## src/rtl/chained_hasher_pkg.sv

```systemverilog
// Shared types and defaults for the chained block hasher.
// Holds the FSM state encoding, default round constants and a length-width helper.
// No logic of its own; imported by the top and the round datapath.
package chained_hasher_pkg;

  // Controller states: waiting for a block, iterating rounds, holding a digest
  typedef enum logic [1:0] {
    IDLE  = 2'd0,
    ROUND = 2'd1,
    DONE  = 2'd2
  } state_t;

  // Default seed for unchained blocks and the additive constant (golden ratio)
  localparam logic [31:0] DEF_SEED        = 32'h0000_0000;
  localparam logic [31:0] DEF_ROUND_CONST = 32'h9E37_79B9;
  localparam int          DEF_ROT         = 5;

  // Width of a byte-count field able to hold 0..data_bytes inclusive
  function automatic int len_w(input int data_bytes);
    return $clog2(data_bytes + 1);
  endfunction

endpackage

```

## src/rtl/chained_hasher_hash_round.sv

```systemverilog
// One rotate-xor-add round: o_h = rotl(i_h ^ i_w, ROT) + ROUND_CONST.
// Purely combinational, zero latency.
// No handshake; the caller registers the result.
module hash_round #(
  parameter int                    HASH_WIDTH  = 32,
  parameter int                    ROT         = 5,
  parameter logic [HASH_WIDTH-1:0] ROUND_CONST = HASH_WIDTH'(32'h9E37_79B9)
) (
  input  logic [HASH_WIDTH-1:0] i_h,
  input  logic [HASH_WIDTH-1:0] i_w,
  output logic [HASH_WIDTH-1:0] o_h
);

  logic [HASH_WIDTH-1:0] w_mix;
  logic [HASH_WIDTH-1:0] w_rot;

  // Mix in the word, rotate left (ROT=0 degenerates cleanly since the
  // right shift by HASH_WIDTH yields zero), then add the round constant
  always_comb begin
    w_mix = i_h ^ i_w;
    w_rot = (w_mix << ROT) | (w_mix >> (HASH_WIDTH - ROT));
    o_h   = w_rot + ROUND_CONST;
  end

endmodule

```

## src/rtl/chained_hasher.sv

```systemverilog
// Multi-round block hasher with optional chaining of the previous digest as seed.
// Latency: digest valid exactly ROUNDS cycles after the accept edge; one block per ROUNDS+2 cycles.
// Backpressure: in_ready only in IDLE; digest and out_valid hold while out_ready is low.
module chained_hasher
  import chained_hasher_pkg::*;
#(
  parameter int                    DATA_BYTES  = 8,
  parameter int                    HASH_WIDTH  = 32,
  parameter int                    ROUNDS      = 4,
  parameter int                    ROT         = DEF_ROT,
  parameter logic [HASH_WIDTH-1:0] SEED        = HASH_WIDTH'(DEF_SEED),
  parameter logic [HASH_WIDTH-1:0] ROUND_CONST = HASH_WIDTH'(DEF_ROUND_CONST)
) (
  input  logic                           clk,
  input  logic                           reset,
  input  logic                           in_valid,
  output logic                           in_ready,
  input  logic [DATA_BYTES*8-1:0]        data,
  input  logic [len_w(DATA_BYTES)-1:0]   data_len,
  input  logic                           in_chain,
  output logic                           out_valid,
  input  logic                           out_ready,
  output logic [HASH_WIDTH-1:0]          hash,
  output logic                           busy
);

  localparam int LW  = len_w(DATA_BYTES);
  localparam int NW  = DATA_BYTES * 8 / HASH_WIDTH;
  localparam int CW  = (ROUNDS > 1) ? $clog2(ROUNDS) : 1;

  // Registered state and outputs
  state_t                  r_state;
  logic [CW-1:0]           r_cnt;
  logic [DATA_BYTES*8-1:0] r_blk;
  logic [HASH_WIDTH-1:0]   r_h;
  logic [HASH_WIDTH-1:0]   r_chain;
  logic [HASH_WIDTH-1:0]   r_hash;
  logic                    r_out_valid;
  logic                    r_in_ready;
  logic                    r_busy;

  // Combinational datapath
  logic [LW-1:0]           w_len_eff;
  logic [DATA_BYTES*8-1:0] w_masked;
  logic [HASH_WIDTH-1:0]   w_h0;
  logic [HASH_WIDTH-1:0]   w_word;
  logic [HASH_WIDTH-1:0]   w_round;

  // Saturate the byte count, zero bytes past it, and form the seeded start state.
  // The effective length only feeds h0, so it is folded in at accept time
  // rather than held in its own register.
  always_comb begin
    w_len_eff = (data_len > LW'(DATA_BYTES)) ? LW'(DATA_BYTES) : data_len;
    w_masked  = '0;
    for (int i = 0; i < DATA_BYTES; i++) begin
      if (LW'(i) < w_len_eff) begin
        w_masked[8*i +: 8] = data[8*i +: 8];
      end
    end
    w_h0 = (in_chain ? r_chain : SEED) ^ HASH_WIDTH'(w_len_eff);
  end

  // Pick word (round index mod NW) of the latched block for the current round
  always_comb begin
    w_word = '0;
    for (int j = 0; j < NW; j++) begin
      if ((int'(r_cnt) % NW) == j) begin
        w_word = r_blk[j*HASH_WIDTH +: HASH_WIDTH];
      end
    end
  end

  hash_round #(
    .HASH_WIDTH  (HASH_WIDTH),
    .ROT         (ROT),
    .ROUND_CONST (ROUND_CONST)
  ) u_round (
    .i_h (r_h),
    .i_w (w_word),
    .o_h (w_round)
  );

  // Block controller: accept in IDLE, one round per cycle, hold digest until taken
  always_ff @(posedge clk) begin
    if (reset) begin
      r_state     <= IDLE;
      r_cnt       <= '0;
      r_blk       <= '0;
      r_h         <= '0;
      r_chain     <= SEED;
      r_hash      <= '0;
      r_out_valid <= 1'b0;
      r_in_ready  <= 1'b1;
      r_busy      <= 1'b0;
    end else begin
      case (r_state)
        IDLE: begin
          if (in_valid) begin
            r_blk      <= w_masked;
            r_h        <= w_h0;
            r_cnt      <= '0;
            r_in_ready <= 1'b0;
            r_busy     <= 1'b1;
            r_state    <= ROUND;
          end
        end
        ROUND: begin
          r_h <= w_round;
          if (r_cnt == CW'(ROUNDS - 1)) begin
            r_hash      <= w_round;
            r_chain     <= w_round;
            r_out_valid <= 1'b1;
            r_cnt       <= '0;
            r_state     <= DONE;
          end else begin
            r_cnt <= r_cnt + 1'b1;
          end
        end
        DONE: begin
          // No accept on this edge: in_ready rises only once back in IDLE
          if (out_ready) begin
            r_out_valid <= 1'b0;
            r_in_ready  <= 1'b1;
            r_busy      <= 1'b0;
            r_state     <= IDLE;
          end
        end
        default: begin
          r_out_valid <= 1'b0;
          r_in_ready  <= 1'b1;
          r_busy      <= 1'b0;
          r_state     <= IDLE;
        end
      endcase
    end
  end

  assign in_ready  = r_in_ready;
  assign out_valid = r_out_valid;
  assign hash      = r_hash;
  assign busy      = r_busy;

endmodule

```

## config.mk

```make
export PLATFORM = asap7
export DESIGN_NAME = chained_hasher
export DESIGN_NICKNAME = d
export VERILOG_FILES = /design/src/rtl/chained_hasher_pkg.sv /design/src/rtl/chained_hasher_hash_round.sv /design/src/rtl/chained_hasher.sv
export SDC_FILE = /design/constraint.sdc
export NUM_CORES = 1
export LEC_CHECK = 0
export BUFFER_PORTS_ARGS = -buffer_cell BUFx3_ASAP7_75t_R
export CAP_MARGIN = 20
export CORE_UTILIZATION = 63
export CORNER = BC
export CTS_CLUSTER_DIAMETER = 50
export DETAILED_ROUTE_END_ITERATION = 10
export GPL_TIMING_DRIVEN = 0
export HOLD_SLACK_MARGIN = 3.0
export MAX_ROUTING_LAYER = M5
export PLACE_DENSITY_LB_ADDON = 0.3
export SLEW_MARGIN = 30
export SYNTH_ARGS = -nofsm -noshare
export SYNTH_HDL_FRONTEND = slang
export SYNTH_SLANG_ARGS = --single-unit
```

## constraint.sdc

```tcl
# times in ps, capacitances in fF
create_clock -name clk -period 680 [get_ports clk]
set_clock_uncertainty 5 [all_clocks]
set_input_delay 68 -clock clk [delete_from_list [all_inputs] [get_ports clk]]
set_output_delay 68 -clock clk [all_outputs]
set_load 5 [all_outputs]
```

==> impl_metrics.env, run 1 <==
export IMPL_status="complete, no violations"
export IMPL_htree_num_levels=4
export IMPL_intPower_mw=0.666
export IMPL_path_depth=10
export IMPL_tns_ps=0
export IMPL_grt_pass1_wl_mm=3.96
export IMPL_path_cells="INVx3 -> BUFx3 -> AO21x1 -> XOR2x2 -> NAND3x1 -> AOI211x1 -> OA211x2 -> OA21x2 -> OR3x1 -> AOI221x1"
export IMPL_post_cts_resized=0
export IMPL_hold_path_cell_count=2
export IMPL_yosys_warnings=1
export IMPL_clock_latency_ps=65
export IMPL_initial_utilization_pct=64.4
export IMPL_cts_buffers=17
export IMPL_path_class="flip-flop to flip-flop"
export IMPL_drv_slew=0
export IMPL_postSynthAreaPerCell_um2=0.131
export IMPL_synth_fp_nets=874
export IMPL_clockRootBuffer="BUFx4"
export IMPL_holdCritStartpoint="data[28]"
export IMPL_synth_area_leader_cell="DFFHQNx1"
export IMPL_wl_m2_um=894
export IMPL_finalWirelength_mm=2.58
export IMPL_numPortBuffers=107
export IMPL_rrSetupSlack_ps=327
export IMPL_die_y_um=14.9
export IMPL_critPathBufInv=2
export IMPL_fin_nets=1000
export IMPL_clock_path_buffers=2
export IMPL_layout_common_cells="135 x DFFHQNx1, 118 x INVx1, 109 x BUFx3"
export IMPL_ant_nets=0
export IMPL_hold_path_class="input port to flip-flop"
export IMPL_place_ws_ps=337
export IMPL_worstRegToRegCells=10
export IMPL_period_share_pct=52.0
export IMPL_path_max_fanout=10
export IMPL_grt_overflow_total=0
export IMPL_worst_slack_ps=327
export IMPL_final_area_um2=123
export IMPL_routed_wl_m4_um=310
export IMPL_num_vias=8056
export IMPL_num_antenna_cells=0
export IMPL_comb_power_share_pct=31.0
export IMPL_p_leak_nw=80.5
export IMPL_dp_hpwl_mm=1.98
export IMPL_cap_violations=0
export IMPL_ys_types=39
export IMPL_drive_gt1_share_pct=42.7
export IMPL_coreArea_um2=163
export IMPL_hold_buffers=0
export IMPL_drc=0
export IMPL_track_usage_pct=18.3
export IMPL_gp_congestion=0.668
export IMPL_die_x_um=14.9
export IMPL_final_common_cell="DFFHQNx1"
export IMPL_postCtsSetupRepairBufs=0
export IMPL_worstPathRequired_ps=724
export IMPL_synthTopCellsByArea="DFFHQNx1 37%, AO21x1 5.9%, OA211x2 5.1%"
export IMPL_p_sw_mw=0.294
export IMPL_setup_viol=0
export IMPL_syn_inst=801
export IMPL_grt_max_degree=17
export IMPL_io_pins=108
export IMPL_start_kind="flip-flop"
export IMPL_p_sw_share_pct=30.6
export IMPL_rsz0062_at_grt="false"
export IMPL_drt_iter0_drc=197
export IMPL_synth_ff_latch_count=135
export IMPL_max_vdd_ir_drop_v=0.00277
export IMPL_pwr_density_cell_nw_per_um2=7830
export IMPL_seqPwrFrac_pct=35.2
export IMPL_critPathSlowestCell="DFFHQNx1"
export IMPL_fmax_ghz=2.83
export IMPL_worstPathArrival_ps=397
export IMPL_holdPathEnd="r_blk[28]$_SDFFE_PP0P_"
export IMPL_max_slew_worst_pin_slew_ps=95.6
export IMPL_wl_m3_mm=1.29
export IMPL_power_frac_clock_pct=33.8
export IMPL_avgRoutedWirePerCell_um=2.49
export IMPL_slowest_delay_ps=62
export IMPL_r2r_end="r_h[22]$_SDFFE_PP0P_"
export IMPL_path_delay_family="compound AO/OA/AOI/OAI gates"
export IMPL_cts_sinks=135
export IMPL_area_growth_syn_to_layout_pct=16.7
export IMPL_finalNonFillerCells=1034
export IMPL_relSlewSlack_pct=70.1
export IMPL_ys_seq_area_share_pct=37.5
export IMPL_cts_tree="built"
export IMPL_dieArea_um2=222
export IMPL_viasPerCell=7.79
export IMPL_utilization_pct=75.2
export IMPL_grt_pass1_vias=7559
export IMPL_drt_pass1_iter_count=5
export IMPL_synth_top_area_share_pct=37.5
export IMPL_period_needed_ps=353
export IMPL_dp_cells=1002
export IMPL_syn_area_um2=105
export IMPL_worstReg2RegStart="r_cnt[0]$_SDFFE_PP0P_"
export IMPL_rows=47
export IMPL_finalHoldViolCount=0
export IMPL_placedInstanceArea_um2=117
export IMPL_path_clk_slew_ps=14
export IMPL_cp_end_kind="flip-flop"
[cell families (layout without fill, tap and decap cells)]
logic type	Yosys count	after routing	share of synthesized area, %
DFF	135	135	37.5
AOI/OAI and AO/OA	279	279	30.4
buffers and inverters	166	305	8.45
xor gates and xnor gates	64	64	9.84
and+or+nand+nor	157	157	13.8
[worst max-delay path by stage]
stage | from | endpoint | slack (ps)
2_1_floorplan | r_cnt[0]$_SDFFE_PP0P_ | hash[28]$_SDFFE_PP0P_ | 369
3_3_place_gp | r_cnt[0]$_SDFFE_PP0P_ | r_h[24]$_SDFFE_PP0P_ | 340
3_5_place_dp | r_cnt[0]$_SDFFE_PP0P_ | r_h[24]$_SDFFE_PP0P_ | 337
4_1_cts | r_cnt[0]$_SDFFE_PP0P_ | r_h[22]$_SDFFE_PP0P_ | 332
5_1_grt | r_cnt[0]$_SDFFE_PP0P_ | r_h[22]$_SDFFE_PP0P_ | 318
6_report | r_cnt[0]$_SDFFE_PP0P_ | r_h[22]$_SDFFE_PP0P_ | 327
[area by class of cell]
class	instances	area, um2
Inverter	119	5.23
Fill cell	747	40.5
Clock inverter	11	1.25
Tap cell	94	2.74
Clock buffer	21	4.23
Sequential cell	135	39.4
Buffer	47	3.65
Timing Repair Buffer	107	9.36
Multi-Input combinational cell	500	56.8
[worst register-to-register path, stage by stage, from the launching register on]
cell      delay [ps]
DFFHQNx1          62
INVx3             17
BUFx3             23
AO21x1            24
XOR2x2            29
NAND3x1           20
AOI211x1          49
OA211x2           47
OA21x2            28
OR3x1             24
AOI221x1          11
[registers in the layout, indices dropped and copies added (netlist names)]
register   cells
r_h           32
r_state        2
busy           1
out_valid      1
r_cnt          2
hash          32
r_blk         64
in_ready       1
[synth_stat cells, drive strengths merged]
library cell,number
OA21,33
AO32,31
OR5,2
OA31,1
AO22,34
AND4,1
DFFHQN,135
OA222,2
OR3,25
AO221,2
XOR2,31
OAI21,11
OR2,11
AND3,8
NAND2,25
AOI211,12
OAI22,1
NAND3,1
AOI221,1
AOI21,21
XNOR2,33
OA22,12
OR4,6
BUF,47
AO21,71
NOR2,21
AOI22,1
OA211,46
NOR3,6
AND5,1
AND2,50
INV,119
[power by group through the flow]
stage | combinational, mW | clock [mW] | sequential, mW
detailed placement | 0.292 | 0 | 0.347
floorplan | 0.251 | 0 | 0.345
global placement | 0.289 | 0 | 0.347
CTS | 0.294 | 0.323 | 0.338
global route | 0.306 | 0.334 | 0.339
finish | 0.297 | 0.324 | 0.338
[per-layer routing]
layer	global-route usage, %	up-vias	part of all wire (%)
M3	29.7	680	50
M7	-	-	0
M6	-	0	0
M1	-	3014	-
M4	3.88	89	12
M5	3.45	0	3.0
M2	31.1	4273	35
[metrics by stage]
stage | power, mW | hold slack, ps
2_1_floorplan | 0.596 | 30.3
3_3_place_gp | 0.636 | 31.2
3_5_place_dp | 0.639 | 33.1
4_1_cts | 0.955 | 9.38
5_1_grt | 0.978 | 5.67
6_report | 0.960 | 8.40
No activity file was read; power rests on OpenSTA's default activity.
==> run 2: changes to the inputs <==
Settings changed: CORE_UTILIZATION 63 to 53.
Clock period 680 ps to 285 ps, I/O delays scaled along.
==> run 2 against run 1 <==
- the run now ends with setup timing unresolved
- core utilization is 1.6 points lower
- sequential power is 140% higher
- highest routed layer unchanged
- worst setup slack worse by 360 ps
- register-to-register slack worse by 360 ps
- largest cell class unchanged
- critical path depth stayed put
- hold slack worse by 1.4 ps
- count of clock-buffer cells in the layout stayed put
- via count is 15% higher
- global-route usage is 0.061 points higher
- cell count is 22% higher
- first-iteration DRC count is 14% higher
==> impl_metrics.env, run 2 (synthesis gave the netlist of run 1 again) <==
export IMPL_path_class="flip-flop to flip-flop"
export IMPL_p_sw_share_pct=30.2
export IMPL_worstPathArrival_ps=369
export IMPL_grt_pass1_wl_mm=4.57
export IMPL_finalHoldViolCount=0
export IMPL_path_max_fanout=7
export IMPL_wl_m2_mm=1.04
export IMPL_rrSetupSlack_ps=-30
export IMPL_fmax_ghz=3.17
export IMPL_die_x_um=16.1
export IMPL_clock_path_buffers=2
export IMPL_p_sw_mw=0.752
export IMPL_dp_hpwl_mm=1.95
export IMPL_drv_slew=0
export IMPL_die_y_um=16.1
export IMPL_cts_buffers=17
export IMPL_path_delay_family="compound AO/OA/AOI/OAI gates"
export IMPL_area_growth_syn_to_layout_pct=35.4
export IMPL_track_usage_pct=18.3
export IMPL_critPathBufInv=1
export IMPL_hold_path_cell_count=5
export IMPL_layout_common_cells="233 x BUFx2, 135 x BUFx3, 134 x DFFHQNx1"
export IMPL_dieArea_um2=258
export IMPL_max_slew_worst_pin_slew_ps=56.2
export IMPL_numPortBuffers=107
export IMPL_path_cells="BUFx6f -> AND2x4 -> AO21x2 -> XNOR2x1 -> OR4x1 -> OR4x1 -> OA211x2 -> OA211x2 -> OR3x1 -> OA211x2"
export IMPL_holdPathEnd="r_blk[29]$_SDFFE_PP0P_"
export IMPL_comb_power_share_pct=33.4
export IMPL_drive_gt1_share_pct=54.4
export IMPL_fin_hold_ws_ps=7.03
export IMPL_num_antenna_cells=0
export IMPL_routed_wl_m4_um=357
export IMPL_gp_congestion=0.658
export IMPL_largest_register_ff_count=64
export IMPL_cp_end_kind="flip-flop"
export IMPL_regMostFlops="r_blk"
export IMPL_pwr_density_cell_nw_per_um2=17500
export IMPL_viasPerCell=7.33
export IMPL_relSlewSlack_pct=82.4
export IMPL_num_vias=9275
export IMPL_critPathSlowestCell="DFFHQNx2"
export IMPL_period_needed_ps=315
export IMPL_worstRegToRegCells=10
export IMPL_power_mw=2.49
export IMPL_cts_sinks=135
export IMPL_io_pins=108
export IMPL_r2r_end="hash[28]$_SDFFE_PP0P_"
export IMPL_hold_path_class="input port to flip-flop"
export IMPL_seqPwrFrac_pct=32.5
export IMPL_fin_nets=1224
export IMPL_grt_max_degree=17
export IMPL_holdCritStartpoint="data[29]"
export IMPL_worstReg2RegStart="r_cnt[0]$_SDFFE_PP0P_"
export IMPL_intPower_mw=1.74
export IMPL_coreArea_um2=193
export IMPL_cap_violations=0
export IMPL_grt_overflow_total=0
export IMPL_path_common_cell="OA211x2"
export IMPL_max_vdd_ir_drop_v=0.00634
export IMPL_avgRoutedWirePerCell_um=2.41
export IMPL_final_common_cell="BUFx2"
export IMPL_power_frac_clock_pct=34.1
export IMPL_slowest_delay_ps=56
export IMPL_violations="setup timing"
export IMPL_ant_nets=0
export IMPL_setup_viol=43
export IMPL_initial_utilization_pct=54.3
export IMPL_status="finished with violations"
export IMPL_path_clk_slew_ps=13
export IMPL_grt_pass1_vias=8425
export IMPL_rows=51
export IMPL_p_leak_nw=94.7
export IMPL_drc=0
export IMPL_clockRootBuffer="BUFx4"
export IMPL_worst_slack_ps=-30.1
export IMPL_drt_pass1_iter_count=4
export IMPL_htree_num_levels=4
export IMPL_wl_m3_mm=1.56
export IMPL_rsz0062_at_grt="true"
export IMPL_cts_tree="built"
export IMPL_finalWirelength_mm=3.05
export IMPL_period_share_pct=111
export IMPL_drt_iter0_drc=225
export IMPL_start_kind="flip-flop"
export IMPL_clock_latency_ps=63
export IMPL_worstPathRequired_ps=339
run 2: cell count changes in the layout (fill, tap and decap cells not counted), sizes merged:
cell	change
BUF	+224
INV	-6
CKINVDC	+5
run 2: area by class of cell:
cell class / count / area (um2)
multi-input cells: 500 / 57.4
fillers: 831 / 51.1
flip-flops and latches: 135 / 39.4
repair buffers: 333 / 26.5
inverters: 119 / 5.23
clock buffers: 21 / 4.71
plain buffers: 45 / 3.63
well taps: 102 / 2.97
clock inverters: 10 / 2.35
run 2: power by group through the flow:
| stage | clock network [mW] | registers [mW] | logic [mW] |
|---|---|---|---|
| floorplan | 0 | 0.823 | 0.600 |
| global placement | 0 | 0.828 | 0.694 |
| detailed placement | 0 | 0.829 | 0.696 |
| CTS | 0.849 | 0.807 | 0.796 |
| global route | 0.873 | 0.810 | 0.854 |
| finish | 0.851 | 0.808 | 0.832 |
run 2: worst max-delay path by stage:
stage	startpoint	end	slack (ps)	cells past startpoint
after floorplan	r_cnt[0]$_SDFFE_PP0P_	hash[28]$_SDFFE_PP0P_	-22	10
after global placement	r_cnt[0]$_SDFFE_PP0P_	r_h[24]$_SDFFE_PP0P_	-52	10
after detailed placement	r_cnt[0]$_SDFFE_PP0P_	r_h[24]$_SDFFE_PP0P_	-52	10
after CTS	r_cnt[0]$_SDFFE_PP0P_	hash[28]$_SDFFE_PP0P_	-31	10
after global routing	r_cnt[0]$_SDFFE_PP0P_	hash[28]$_SDFFE_PP0P_	-36	10
final	r_cnt[0]$_SDFFE_PP0P_	hash[28]$_SDFFE_PP0P_	-30	10
run 2: stage by stage:
stage | cells | cell area (um2) | TNS, ps | worst slack, ps | utilization (%)
global placement | 1010 | 117 | -1247 | -52.4 | 60.8
floorplan | 801 | 105 | -273 | -21.5 | -
detailed placement | 1010 | 117 | -1270 | -51.8 | 60.8
finish | 1265 | 142 | -787 | -30.1 | 73.6
CTS | 1258 | 141 | -657 | -30.6 | 73.1
global route | 1265 | 142 | -1057 | -36.2 | 73.6
run 2: metal layers:
metal	track usage, %	part of all wire [%]
M4	4.05	12
M6	-	0
M7	-	0
M3	30.1	51
M2	30.7	34
M5	3.41	3.0
run 2: worst register-to-register path: stages (launching register included):
cell      delay (ps)
DFFHQNx2          56
BUFx6f            24
AND2x4            15
AO21x2            21
XNOR2x1           20
OR4x1             37
OR4x1             26
OA211x2           31
OA211x2           30
OR3x1             22
OA211x2           25
run 2: repair_timing:
item                       4_1_cts  5_1_grt
setup endpoints to repair       45       44
hold buffers                   194        0
pin swaps                       31       19
setup buffers                   25        7
hold endpoints to repair        69        0
resized for setup               12        5
==> run 3: changes to the inputs <==
Settings changed: CORE_ASPECT_RATIO set to 0.8.
==> run 3 against run 2 <==
- flip-flop and latch count unchanged
- critical path depth unchanged
- largest cell class unchanged
- first-iteration DRC count shrank 24%
- hold slack got worse by 1.5 ps
- maximum frequency decreased by 0.95%
- total power is 2.2% higher
- global-route usage shrank 0.19 points
- count of clock-buffer cells in the layout is 3 higher
- the flow still finishes with violations (setup timing)
- via count fell by 0.63%
==> impl_metrics.env, run 3 (synthesis gave the netlist of run 1 again) <==
export IMPL_seqPwrFrac_pct=31.7
export IMPL_hold_path_cell_count=4
export IMPL_p_sw_share_pct=29.0
export IMPL_worst_slack_ps=-33.1
export IMPL_cts_tree="built"
export IMPL_final_common_cell="BUFx2"
export IMPL_comb_power_share_pct=32.5
export IMPL_area_growth_syn_to_layout_pct=34.1
export IMPL_worstRegToRegCells=10
export IMPL_fin_nets=1224
export IMPL_avgRoutedWirePerCell_um=2.36
export IMPL_worstPathArrival_ps=373
export IMPL_wl_m3_mm=1.46
export IMPL_period_share_pct=112
export IMPL_start_kind="flip-flop"
export IMPL_final_area_um2=141
export IMPL_multi_input_area_um2=57.2
export IMPL_finalNonFillerCells=1256
export IMPL_status="finished with violations"
export IMPL_violations="setup timing"
export IMPL_ant_nets=0
export IMPL_top_layer_used="M5"
export IMPL_viasPerCell=7.34
export IMPL_path_clk_slew_ps=13
export IMPL_fillCellCount=842
export IMPL_relSlewSlack_pct=83.1
export IMPL_dieArea_um2=259
export IMPL_layout_common_cells="235 x BUFx2, 137 x BUFx3, 134 x DFFHQNx1"
export IMPL_placedInstanceArea_um2=117
export IMPL_track_usage_pct=18.2
export IMPL_cts_sinks=135
export IMPL_numPortBuffers=107
export IMPL_grt_max_degree=17
export IMPL_intPower_mw=1.81
export IMPL_power_frac_clock_pct=35.7
export IMPL_num_antenna_cells=0
export IMPL_clock_latency_ps=64
export IMPL_fmax_ghz=3.14
export IMPL_path_class="flip-flop to flip-flop"
export IMPL_setup_viol=44
export IMPL_clock_path_buffers=2
export IMPL_p_leak_nw=94.9
export IMPL_dp_hpwl_mm=1.96
export IMPL_cts_buffers=17
export IMPL_max_vdd_ir_drop_v=0.00990
export IMPL_p_sw_mw=0.737
export IMPL_drv_slew=0
export IMPL_coreArea_um2=194
export IMPL_die_x_um=17.7
export IMPL_gp_congestion=0.661
export IMPL_drc=0
export IMPL_rows=46
export IMPL_rsz0062_at_grt="true"
export IMPL_path_max_fanout=7
export IMPL_grt_pass1_vias=8704
export IMPL_pwr_density_cell_nw_per_um2=18100
export IMPL_regMostFlops="r_blk"
export IMPL_drt_iter0_drc=171
export IMPL_period_needed_ps=318
export IMPL_clockRootBuffer="BUFx4"
export IMPL_routed_wl_m4_um=368
export IMPL_wl_m2_mm=1.04
export IMPL_max_slew_worst_pin_slew_ps=54.2
export IMPL_grt_overflow_total=0
export IMPL_drive_gt1_share_pct=54.6
export IMPL_regArea_um2=39.4
export IMPL_die_y_um=14.6
export IMPL_cap_violations=0
export IMPL_cp_end_kind="flip-flop"
export IMPL_grt_pass1_wl_mm=4.52
export IMPL_worstPathRequired_ps=340
export IMPL_io_pins=108
export IMPL_htree_num_levels=4
export IMPL_num_vias=9217
export IMPL_hold_path_class="input port to flip-flop"
export IMPL_largest_register_ff_count=64
export IMPL_initial_utilization_pct=54.0
export IMPL_dp_cells=1000
export IMPL_finalWirelength_mm=2.97
export IMPL_finalHoldViolCount=0
export IMPL_drt_pass1_iter_count=4
==> run 3: timing repair <==
item	in CTS	in global routing
pin swaps	23	20
endpoints found under the hold margin	69	0
setup buffers	24	9
gates resized for setup	9	13
gates cloned	0	0
endpoints found under the setup margin	45	51
hold buffers	194	0
==> run 3: final cells by class <==
class,instances,area share [%]
multi-input combinational,500,40.6
sequential,135,27.9
timing repair buffer,334,18.9
clock buffer,24,3.90
inverter,119,3.74
buffer,44,2.47
tap,92,1.90
clock inverter,8,0.579
==> run 3: worst max-delay path, stage by stage, from the launching register on <==
cell	delay (ps)
DFFHQNx2	55
BUFx6f	21
AND2x4	14
AO21x1	18
XOR2x2	22
OR4x1	36
OR4x1	28
OA211x2	33
OA211x2	30
OR3x1	21
OA211x2	25
==> run 3: final timing paths <==
path / from / end / slack, ps
max: r_cnt[0]$_SDFFE_PP0P_ / hash[28]$_SDFFE_PP0P_ / -33
min: in_chain / r_h[28]$_SDFFE_PP0P_ / 6
max reg2reg: r_cnt[0]$_SDFFE_PP0P_ / hash[28]$_SDFFE_PP0P_ / -33
min reg2reg: in_ready$_SDFFE_PP1P_ / in_ready$_SDFFE_PP1P_ / 32
==> run 3: through the flow <==
step	total power, mW	worst slack, ps	hold WS, ps	TNS (ps)	utilization (%)
after floorplan	1.42	-21.5	26.1	-273	-
after global placement	1.52	-44.7	31.4	-1116	60.3
after detailed placement	1.53	-44.9	31.8	-1150	60.3
after CTS	2.51	-34.2	3.44	-872	71.8
after global routing	2.59	-37.6	3.68	-1060	72.4
final	2.55	-33.1	5.53	-745	72.4
==> run 3: metal layers <==
metal  vias to the layer above  GRT usage [%]
M3                         737           29.3
M4                         116           3.80
M6                           0              -
M7                           -              -
M2                        4900           31.0
M1                        3464              -
M5                           0           3.50
==> run 3: power groups by stage <==
stage	Clock [mW]	Sequential (mW)	Combinational [mW]
2_1_floorplan	0	0.823	0.600
3_3_place_gp	0	0.829	0.694
3_5_place_dp	0	0.829	0.698
4_1_cts	0.905	0.808	0.793
5_1_grt	0.927	0.809	0.852
6_report	0.909	0.808	0.828
